`config.mk`:
```
export PLATFORM = asap7
export DESIGN_NAME = imem_loader_flat
export DESIGN_NICKNAME = d
export VERILOG_FILES = /design/src/rtl/imem_loader_if.sv /design/src/rtl/imem_loader.sv /design/src/flat_wrapper.sv
export SDC_FILE = /design/constraint.sdc
export NUM_CORES = 1
export LEC_CHECK = 0
export BUFFER_PORTS_ARGS = -buffer_cell BUFx2_ASAP7_75t_R
export CAP_MARGIN = 20
export CORE_MARGIN = 1
export CORE_UTILIZATION = 55
export CORNER = BC
export CTS_CLUSTER_DIAMETER = 40
export DETAILED_ROUTE_END_ITERATION = 10
export GPL_ROUTABILITY_DRIVEN = 0
export PLACE_DENSITY = 0.81
export SLEW_MARGIN = 10
export SYNTH_ARGS = -nofsm -noshare
export SYNTH_HDL_FRONTEND = slang
export SYNTH_SLANG_ARGS = --single-unit
```
`constraint.sdc`:
```
# times in ps, capacitances in fF
create_clock -name clk -period 570 [get_ports clk]
set_input_delay 114 -clock clk [delete_from_list [all_inputs] [get_ports clk]]
set_output_delay 114 -clock clk [all_outputs]
set_load 0.5 [all_outputs]
```
`src/rtl/imem_loader_if.sv`:
```
// Host/CPU-facing bundle of the instruction store: byte-serial load handshake,
// status flags and the combinational fetch read port.
`timescale 1ns/1ps
interface imem_loader_if #(parameter int ADDR_W = 4);
  logic              load_en;
  logic [7:0]        byte_in;
  logic              byte_valid;
  logic              byte_ready;
  logic [ADDR_W-1:0] rd_addr;
  logic [15:0]       rd_data;
  logic              cpu_hold;
  logic              done;
  logic              err;

  modport master (
    output load_en, byte_in, byte_valid, rd_addr,
    input  byte_ready, rd_data, cpu_hold, done, err
  );

  modport slave (
    input  load_en, byte_in, byte_valid, rd_addr,
    output byte_ready, rd_data, cpu_hold, done, err
  );
endinterface

```
`src/rtl/imem_loader.sv`:
```
// Writable instruction store filled by a byte-serial loader: header (last index),
// hi/lo byte pairs, then an XOR checksum. CPU is held in reset during a session.
`timescale 1ns/1ps
module imem_loader #(
  parameter int ADDR_W         = 4,
  parameter int TIMEOUT_CYCLES = 1024
) (
  input logic          clk,
  input logic          rst,
  imem_loader_if.slave bus
);
  localparam int DEPTH = 2 ** ADDR_W;
  localparam int TW    = (TIMEOUT_CYCLES > 2) ? $clog2(TIMEOUT_CYCLES) : 1;
  localparam logic [TW-1:0] TMAX = TW'(TIMEOUT_CYCLES - 1);

  typedef enum logic [2:0] {S_IDLE, S_HDR, S_HI, S_LO, S_CSUM, S_DONE, S_ERR} state_t;

  state_t            state, state_n;
  logic [15:0]       mem [DEPTH];
  logic [ADDR_W-1:0] ptr, last;
  logic [7:0]        hi, xr;
  logic [TW-1:0]     tcnt;
  logic              done_q, err_q;
  logic              in_sess, acc, tmo, last_word, csum_ok;

  assign in_sess   = (state == S_HDR) || (state == S_HI) || (state == S_LO) || (state == S_CSUM);
  // Abort outranks accept: a byte offered while load_en drops is ignored.
  assign acc       = in_sess & bus.load_en & bus.byte_valid;
  assign tmo       = in_sess & bus.load_en & ~bus.byte_valid & (tcnt == TMAX);
  assign last_word = (ptr == last);
  assign csum_ok   = (bus.byte_in == xr);

  assign bus.byte_ready = in_sess;
  assign bus.cpu_hold   = in_sess;
  assign bus.done       = done_q;
  assign bus.err        = err_q;
  assign bus.rd_data    = mem[bus.rd_addr];

  always_ff @(posedge clk) begin
    if (rst) state <= S_IDLE;
    else     state <= state_n;
  end

  always_comb begin
    state_n = state;
    case (state)
      S_IDLE: if (bus.load_en) state_n = S_HDR;
      S_HDR, S_HI, S_LO, S_CSUM: begin
        if (!bus.load_en) state_n = S_IDLE;
        else if (acc) begin
          case (state)
            S_HDR:   state_n = S_HI;
            S_HI:    state_n = S_LO;
            S_LO:    state_n = last_word ? S_CSUM : S_HI;
            default: state_n = csum_ok ? S_DONE : S_ERR;
          endcase
        end else if (tmo) state_n = S_ERR;
      end
      S_DONE, S_ERR: if (!bus.load_en) state_n = S_IDLE;
      default: state_n = S_IDLE;
    endcase
  end

  always_ff @(posedge clk) begin
    if (rst) begin
      for (int i = 0; i < DEPTH; i++) mem[i] <= '0;
      ptr    <= '0;
      last   <= '0;
      hi     <= '0;
      xr     <= '0;
      tcnt   <= '0;
      done_q <= 1'b0;
      err_q  <= 1'b0;
    end else begin
      if (state == S_IDLE && bus.load_en) begin
        done_q <= 1'b0;
        err_q  <= 1'b0;
        ptr    <= '0;
        xr     <= '0;
        tcnt   <= '0;
      end
      if (in_sess && !bus.load_en) begin
        err_q <= 1'b1;
      end else if (acc) begin
        tcnt <= '0;
        case (state)
          S_HDR: begin
            last <= bus.byte_in[ADDR_W-1:0];
            xr   <= bus.byte_in;
          end
          S_HI: begin
            hi <= bus.byte_in;
            xr <= xr ^ bus.byte_in;
          end
          S_LO: begin
            mem[ptr] <= {hi, bus.byte_in};
            xr       <= xr ^ bus.byte_in;
            if (!last_word) ptr <= ptr + ADDR_W'(1);
          end
          default: begin
            if (csum_ok) done_q <= 1'b1;
            else         err_q  <= 1'b1;
          end
        endcase
      end else if (in_sess) begin
        if (tcnt == TMAX) err_q <= 1'b1;
        else              tcnt  <= tcnt + TW'(1);
      end
    end
  end
endmodule

```
`src/flat_wrapper.sv`:
```
// flat-port wrapper written by rule: the top's interface ports become plain ports
module imem_loader_flat 
#(
  parameter int ADDR_W         = 4,
  parameter int TIMEOUT_CYCLES = 1024
)
  (clk, rst, bus_load_en, bus_byte_in, bus_byte_valid, bus_rd_addr, bus_byte_ready, bus_rd_data, bus_cpu_hold, bus_done, bus_err);
  imem_loader_if #(.ADDR_W(ADDR_W)) bus_i ();
  input logic clk;
  input logic rst;
  input wire logic [$bits(bus_i.load_en)-1:0] bus_load_en;
  input wire logic [$bits(bus_i.byte_in)-1:0] bus_byte_in;
  input wire logic [$bits(bus_i.byte_valid)-1:0] bus_byte_valid;
  input wire logic [$bits(bus_i.rd_addr)-1:0] bus_rd_addr;
  output wire logic [$bits(bus_i.byte_ready)-1:0] bus_byte_ready;
  output wire logic [$bits(bus_i.rd_data)-1:0] bus_rd_data;
  output wire logic [$bits(bus_i.cpu_hold)-1:0] bus_cpu_hold;
  output wire logic [$bits(bus_i.done)-1:0] bus_done;
  output wire logic [$bits(bus_i.err)-1:0] bus_err;
  assign bus_i.load_en = bus_load_en;
  assign bus_i.byte_in = bus_byte_in;
  assign bus_i.byte_valid = bus_byte_valid;
  assign bus_i.rd_addr = bus_rd_addr;
  assign bus_byte_ready = bus_i.byte_ready;
  assign bus_rd_data = bus_i.rd_data;
  assign bus_cpu_hold = bus_i.cpu_hold;
  assign bus_done = bus_i.done;
  assign bus_err = bus_i.err;
  imem_loader #(.ADDR_W(ADDR_W), .TIMEOUT_CYCLES(TIMEOUT_CYCLES)) u_core (.clk(clk), .rst(rst), .bus(bus_i));
endmodule
```
==> results of run 1 <==
## layout by cell type, fill, tap and decap left out, types with 7 or more instances in the layout
cell	count
BUFx2	49
BUFx4f	7
AND2x2	24
OR2x2	12
AND3x4	7
BUFx3	9
NAND2x1	169
AO21x1	215
AND3x1	53
OA21x2	69
OAI21x1	115
XNOR2x2	13
AO22x1	10
DFFHQNx1	295
OR3x1	131
BUFx8	32
NOR3x1	81
OA211x2	137
NOR2x1	61
INVx1	168
## kinds of logic (layout without fill, tap and decap cells)
| kind of cell | count (synthesis) | in the layout | synth area share [%] |
|---|---|---|---|
| xor+xnor | 18 | 18 | 1.27 |
| compound gates | 561 | 561 | 25.9 |
| flops | 295 | 295 | 37.8 |
| buf+inv | 343 | 288 | 9.67 |
| simple gates | 569 | 569 | 25.4 |
## flip-flops by register name (all words and copies together) (netlist names)
register         flops
u_core.mem         256
u_core.tcnt         10
u_core.hi            8
u_core.xr            8
u_core.last          4
u_core.ptr           4
u_core.state         3
u_core.bus.done      1
u_core.bus.err       1
## power groups by stage
| stage | clock network [W] | logic, W | registers [W] |
|---|---|---|---|
| CTS | 0.000663 | 0.000210 | 0.000818 |
| floorplan | 0 | 0.000206 | 0.000831 |
| finish | 0.000662 | 0.000213 | 0.000818 |
| detailed placement | 0 | 0.000210 | 0.000842 |
| global placement | 0 | 0.000208 | 0.000842 |
| global route | 0.000690 | 0.000220 | 0.000818 |
## final cells by class
| cell class | instances | share of cell area [%] |
|---|---|---|
| clock buffer | 63 | 3.80 |
| clock inverter | 2 | 0.0630 |
| tap | 150 | 1.89 |
| sequential | 295 | 37.2 |
| multi-input combinational | 1148 | 51.7 |
| inverter | 170 | 3.25 |
| timing repair buffer | 53 | 2.13 |
## stage by stage
step	setup WS [ps]	power (W)	hold slack [ps]
floorplan	199	0.00104	41.8
global placement	92.5	0.00105	42.4
detailed placement	90.4	0.00105	42.6
CTS	90.8	0.00169	43.3
global route	71.5	0.00173	44.1
finish	75.5	0.00169	43.2
## worst max-delay path, stage by stage
cell	delay, ps
BUFx4	35
INVx1	75
OA211x2	57
AO21x1	17
OA211x2	22
AO21x1	18
BUFx2	14
## routing by layer
layer | routed length [µm] | up-vias | global-route usage [%]
M1 | - | 5934 | -
M2 | 1790 | 8792 | 27.7
M3 | 2310 | 1142 | 22.5
M4 | 653 | 73 | 3.71
M5 | 70 | 2 | 1.56
M6 | 1 | 0 | 0
M7 | 0 | - | 0
## worst max-delay path by stage
stage                               from              end  slack, ps  cells after the start
after global placement    bus_rd_addr[1]   bus_rd_data[0]         92                      8
after detailed placement  bus_rd_addr[1]   bus_rd_data[0]         90                      8
after CTS                 bus_rd_addr[1]   bus_rd_data[0]         91                      8
after floorplan           bus_rd_addr[0]  bus_rd_data[10]        199                      8
after global routing      bus_rd_addr[0]   bus_rd_data[5]         72                      7
final                     bus_rd_addr[0]   bus_rd_data[5]         75                      7
==> impl_metrics.ini, run 1 <==
[outcome]
outcome = finished clean

[detailed_routing]
via_per_inst = 8.48
wl_um = 4830
drt_iter0_markers = 424
ant_nets = 0
wl_per_cell_um = 2.57
drtPass1Iterations = 4
drc = 0
vias = 15900

[hold_path]
holdCritPathClass = reg2reg
hp-start = u_core.mem[2][14]
holdPathEnd = u_core.mem[2][14]
min_path_cells = 2

[timing]
tightest_slew_ps = 207
hold_viol = 0
rsz0062_at_grt = false
timing.fmax_mhz = 2020
min_period_ps = 495
setup_tns_ps = 0
finalMaxSlewViolations = 0
setup_viol = 0
clock_skew_ps = 4.67
period_share_pct = 86.8
maxSlewHeadroom_pct = 35.2

[synth]
synth_cell_type_count = 44
ys_ff_latch = 295
synth_warnings = 1
post-synth-top-count-cell = DFFHQNx1
avgSynthCellArea_um2 = 0.127
syn_nets = 1802
synth_common_cells = DFFHQNx1 (295), AO21x1 (215), NAND2x1 (169), INVx1 (168), OA211x2 (137)
synthTopCellsByArea = DFFHQNx1 (38%), AO21x1 (8.3%), OA211x2 (7.0%), NAND2x1 (6.5%), OAI21x1 (5.9%)
synth_cells = 1786
yosys.area.top_type = DFFHQNx1
synthFlopType = DFFHQNx1
seq_area_frac_synth_pct = 37.8
syn_area_um2 = 228
synth_top_area_share_pct = 37.8
synthArstFlopShare_pct = 0

[placement]
place_area_um2 = 222
portBuffers = 35
place_hpwl_um = 3040
placedCellCount = 1812

[critical_path]
startpoint_type = primary input
reg2reg_to = u_core.mem[9][2]
timing.rr.start = u_core.ptr[1]
cp.arrival_ps = 381
worst_setup_path_end_kind = primary output
ff2ff_setup_slack_ps = 295
crit_fanout = 52
rr_worst_depth = 6
crit_type = in2out
crit_required_ps = 456

[power_and_ir_drop]
clockPowerShare_pct = 39.1
switching_share_pct = 25.3
vdd_drop_max_uv = 2780
p_seq_share_pct = 48.3
p_leak_nw = 151
powerDensity_mw_per_mm2 = 7320
combPwrFrac_pct = 12.6
power.switching_w = 0.000428
p_int_w = 0.00126

[grt]
grt_usage_pct = 11.4
grt_overflow = 0
grt_pass1_vias = 14300
grt_max_degree = 86
grt_pass1_wl_um = 7420

[die]
die_x_um = 22.3
fp.coreArea_um2 = 411
die_h_um = 22.3
dieArea_um2 = 499
rows = 75
ioPinCount = 36
start_util_pct = 55.4

[cells_and_area]
design_area_um2 = 231
regArea_um2 = 86.0
layout.cells.non_filler = 1881
area_delta_synth_final_pct = 1.65
num_antenna_cells = 0
nFillCells = 1980
drive_gt1_share_pct = 23.2
finalNetCount = 1720
multi_input_area_um2 = 120
final_util_pct = 56.3

[cts]
h-tree-depth = 2
cts_setup_buffers = 0
clockBufferDepth = 3
cts_tree = done
root_buffer = BUFx4
hold_buffers = 0
clkSlewWorstSetupHoldPaths_ps = 12
cts_buffers = 36
postCtsResizedCells = 0
clock-sinks = 295
insertion_delay_ps = 73

[flow_run]
drv_cap = 0
No activity file was read; power rests on OpenSTA's default activity.
==> inputs of run 2 (changes only) <==
Settings changed: PLACE_DENSITY 0.81 to 0.71.
==> run 2 against run 1 <==
Net effect: critical endpoint is now bus_rd_data[3]; worst setup slack gained 16 ps; total power decreased by 1.5%; combinational power is essentially flat.
==> impl_metrics.ini, run 2 (same netlist as run 1, synthesis figures left out) <==
[outcome]
outcome = finished clean

[power_and_ir_drop]
powerDensity_mw_per_mm2 = 7230
power_w = 0.00167
p_leak_nw = 150
vdd_drop_max_uv = 2860

[flow_run]
drv_cap = 0

[detailed_routing]
wl_um = 4700
drc = 0
highest_layer = M5
wl_m3_um = 2260
drtPass1Iterations = 4
drt_iter0_markers = 358
m4WireLength_um = 463
wirelength_m2_um = 1890
via_per_inst = 8.29
ant_nets = 0
vias = 15600
wl_per_cell_um = 2.50

[timing]
timing.fmax_mhz = 2090
setup_viol = 0
hold_viol = 0
clock_skew_ps = 4.53
rsz0062_at_grt = false
maxSlewHeadroom_pct = 40.9
tightest_slew_ps = 189
min_period_ps = 478
period_share_pct = 83.9
setup_tns_ps = 0
finalMaxSlewViolations = 0

[placement]
portBuffers = 35
placedCellCount = 1816
place_hpwl_um = 2970

[critical_path]
rr_worst_depth = 6
cp.arrival_ps = 364
crit_required_ps = 456
worst_setup_path_end_kind = primary output
crit_type = in2out
startpoint_type = primary input
crit_fanout = 47

[cells_and_area]
top_register = u_core.mem
mostFrequentLayoutCell = DFFHQNx1
regArea_um2 = 86.0
nFillCells = 2093
largest_reg_flops = 256
multi_input_area_um2 = 120
finalNetCount = 1721
layout.cells.non_filler = 1880
layout_common_cells = DFFHQNx1 (295), AO21x1 (215), NAND2x1 (169), INVx1 (168), OA211x2 (137)
drive_gt1_share_pct = 23.2
area_delta_synth_final_pct = 1.40
top_regs = u_core.mem x256, u_core.tcnt x10
num_antenna_cells = 0
final_util_pct = 56.1

[cts]
insertion_delay_ps = 73
cts_buffers = 36
cts_setup_buffers = 0
clockBufferDepth = 3
clock-sinks = 295
cts_tree = done
hold_buffers = 0
root_buffer = BUFx4
h-tree-depth = 2
clkSlewWorstSetupHoldPaths_ps = 12
postCtsResizedCells = 0

[grt]
grt_pass1_vias = 13900
grt_overflow = 0
grt_pass1_wl_um = 7330
grt_usage_pct = 11.2
grt_max_degree = 109

[die]
fp.coreArea_um2 = 411
die_x_um = 22.3
die_h_um = 22.3
start_util_pct = 55.4
dieArea_um2 = 499
rows = 75
ioPinCount = 36

[hold_path]
holdCritPathClass = reg2reg
min_path_cells = 2
## run 2: cell types whose count changed in the layout (fill, tap and decap cells not counted), sizes merged
cell	change
BUF	-2
INV	+1
## run 2: cell type report
type | instances | share of cell area, %
clock buffer | 60 | 3.58
inverter | 170 | 3.25
clock inverter | 3 | 0.107
sequential | 295 | 37.3
multi-input combinational | 1148 | 51.8
tap | 150 | 1.90
timing repair buffer | 54 | 2.08
## run 2: metrics by stage
step                hold slack [ps]  setup slack, ps  instance area, µm²
floorplan                      41.8              199                 228
global placement               42.6              100                 222
detailed placement             42.6             97.4                 222
CTS                            43.3             97.5                 230
global route                   44.2             83.6                 231
finish                         43.1             91.6                 231
## run 2: path summary, 6_finish.rpt
kind / start / to / slack, ps
hold / removal: u_core.mem[2][13] / u_core.mem[2][13] / 43
setup reg to reg: u_core.ptr[1] / u_core.mem[9][2] / 255
setup / recovery: bus_rd_addr[0] / bus_rd_data[3] / 92
hold reg to reg: u_core.mem[2][13] / u_core.mem[2][13] / 43
## run 2: per-layer routing
metal / up-vias / global-route usage, %
M1: 5934 / -
M2: 8657 / 27.8
M3: 926 / 22.4
M4: 77 / 2.16
M5: 0 / 2.00
M6: 0 / 0
M7: - / 0
## run 2: power breakdown
| group | total [W] | switching (W) | internal, W |
|---|---|---|---|
| Clock | 0.000636 | 0.000286 | 0.000351 |
| Sequential | 0.000818 | 0.0000202 | 0.000798 |
| Combinational | 0.000214 | 0.000121 | 0.0000930 |
## run 2: critical path, stage by stage
cell     delay, ps
BUFx4           33
INVx1           66
OA211x2         57
AO21x1          17
OA211x2         22
AO21x1          18
BUFx2           14
==> inputs of run 3 (changes only) <==
Clock period 570 ps to 460 ps, I/O delays scaled along.
==> run 3 against run 2 <==
Net effect: cell count hardly changed; critical path depth grew 1; via count shrank 1.8%; wire length fell by 1.7%; worst hold slack barely moved; worst setup slack lost 39 ps; design area grew 0.28%; clock power up 33%; die area stayed put; count of clock-buffer cells in the layout grew 2.
==> impl_metrics.ini, run 3 (same netlist as run 1, synthesis figures left out) <==
[cts]
cts_setup_buffers = 0
cts_buffers = 37
root_buffer = BUFx4
postCtsResizedCells = 0
h-tree-depth = 2
insertion_delay_ps = 73
clockBufferDepth = 3
hold_buffers = 0
cts_tree = done
clkSlewWorstSetupHoldPaths_ps = 12
clock-sinks = 295

[placement]
portBuffers = 35
placedCellCount = 1817
place_hpwl_um = 2900

[power_and_ir_drop]
powerDensity_mw_per_mm2 = 9180
power_w = 0.00212
vdd_drop_max_uv = 2550
p_leak_nw = 151

[critical_path]
startpoint_type = primary input
worst_setup_path_end_kind = primary output
crit_type = in2out
crit_fanout = 48
crit_required_ps = 368
cp.arrival_ps = 316
rr_worst_depth = 6

[cells_and_area]
num_antenna_cells = 0
drive_gt1_share_pct = 23.2
layout.cells.non_filler = 1881
layout_common_cells = DFFHQNx1 (295), AO21x1 (215), NAND2x1 (169), INVx1 (168), OA211x2 (137)
area_delta_synth_final_pct = 1.69
largest_reg_flops = 256
mostFrequentLayoutCell = DFFHQNx1
top_register = u_core.mem
final_util_pct = 56.3
finalNetCount = 1722
top_regs = u_core.mem x256, u_core.tcnt x10

[grt]
grt_pass1_vias = 13500
top_usage_layer = M2
gr-usage-m3_pct = 21.7
grt_overflow = 0
m2_usage_pct = 27.4
m4_usage_pct = 2.47
grt_max_degree = 125
grt_pass1_wl_um = 7180
grt_usage_pct = 11.0

[die]
dieArea_um2 = 499
die_x_um = 22.3
start_util_pct = 55.4
ioPinCount = 36
fp.coreArea_um2 = 411
rows = 75
die_h_um = 22.3

[hold_path]
holdCritPathClass = reg2reg
min_path_cells = 2

[timing]
holdWs_ps = 43.1
rsz0062_at_grt = false
finalMaxSlewViolations = 0
period_share_pct = 88.6
min_period_ps = 408
maxSlewHeadroom_pct = 2.83
setup_viol = 0
hold_viol = 0
clock_skew_ps = 3.96
setup_tns_ps = 0
timing.fmax_mhz = 2450
tightest_slew_ps = 311

[detailed_routing]
vias = 15300
wl_per_cell_um = 2.46
ant_nets = 0
drt_iter0_markers = 443
drtPass1Iterations = 4
drc = 0
wl_um = 4630
via_per_inst = 8.14

[flow_run]
drv_cap = 0

[outcome]
outcome = finished clean
[run 3: per-stage QoR]
stage,worst slack [ps],area [µm²]
after floorplan,133,228
after global placement,64.8,222
after detailed placement,64.6,222
after CTS,64.2,231
after global routing,46.0,231
final,52.3,231
[run 3: path summary, 6_finish.rpt]
| kind | startpoint | to | slack [ps] |
|---|---|---|---|
| hold reg to reg | u_core.mem[10][10] | u_core.mem[10][10] | 43 |
| hold / removal | u_core.mem[10][10] | u_core.mem[10][10] | 43 |
| setup reg to reg | u_core.ptr[1] | u_core.mem[5][12] | 159 |
| setup / recovery | bus_rd_addr[1] | bus_rd_data[3] | 52 |
[run 3: per-layer routing]
layer,share of wire (%),routed length (µm)
M2,40,1870
M3,49,2240
M4,9.3,432
M5,1.7,77
M6,0,0
M7,0,0
[run 3: cell type report]
class	count	area, µm²
Multi-Input combinational cell	1148	120
Sequential cell	295	86.0
Tap cell	150	4.37
Clock buffer	62	9.13
Clock inverter	2	0.146
Inverter	170	7.51
Timing Repair Buffer	54	4.69
Fill cell	2113	180
[run 3: power breakdown]
part / internal, W / total, W / switching, W / leakage, nW
sequential: 0.000989 / 0.00101 / 0.0000252 / 48.7
clock: 0.000490 / 0.000848 / 0.000358 / 7.74
combinational: 0.000114 / 0.000262 / 0.000148 / 94.4
total: 0.00159 / 0.00212 / 0.000531 / 151
[run 3: worst max-delay path, cell delays in order]
cell and delay [ps]:
BUFx2 25, INVx1 10, BUFx3 36, OA211x2 50
OR3x1 20, OA211x2 25, AO21x1 19, BUFx2 15
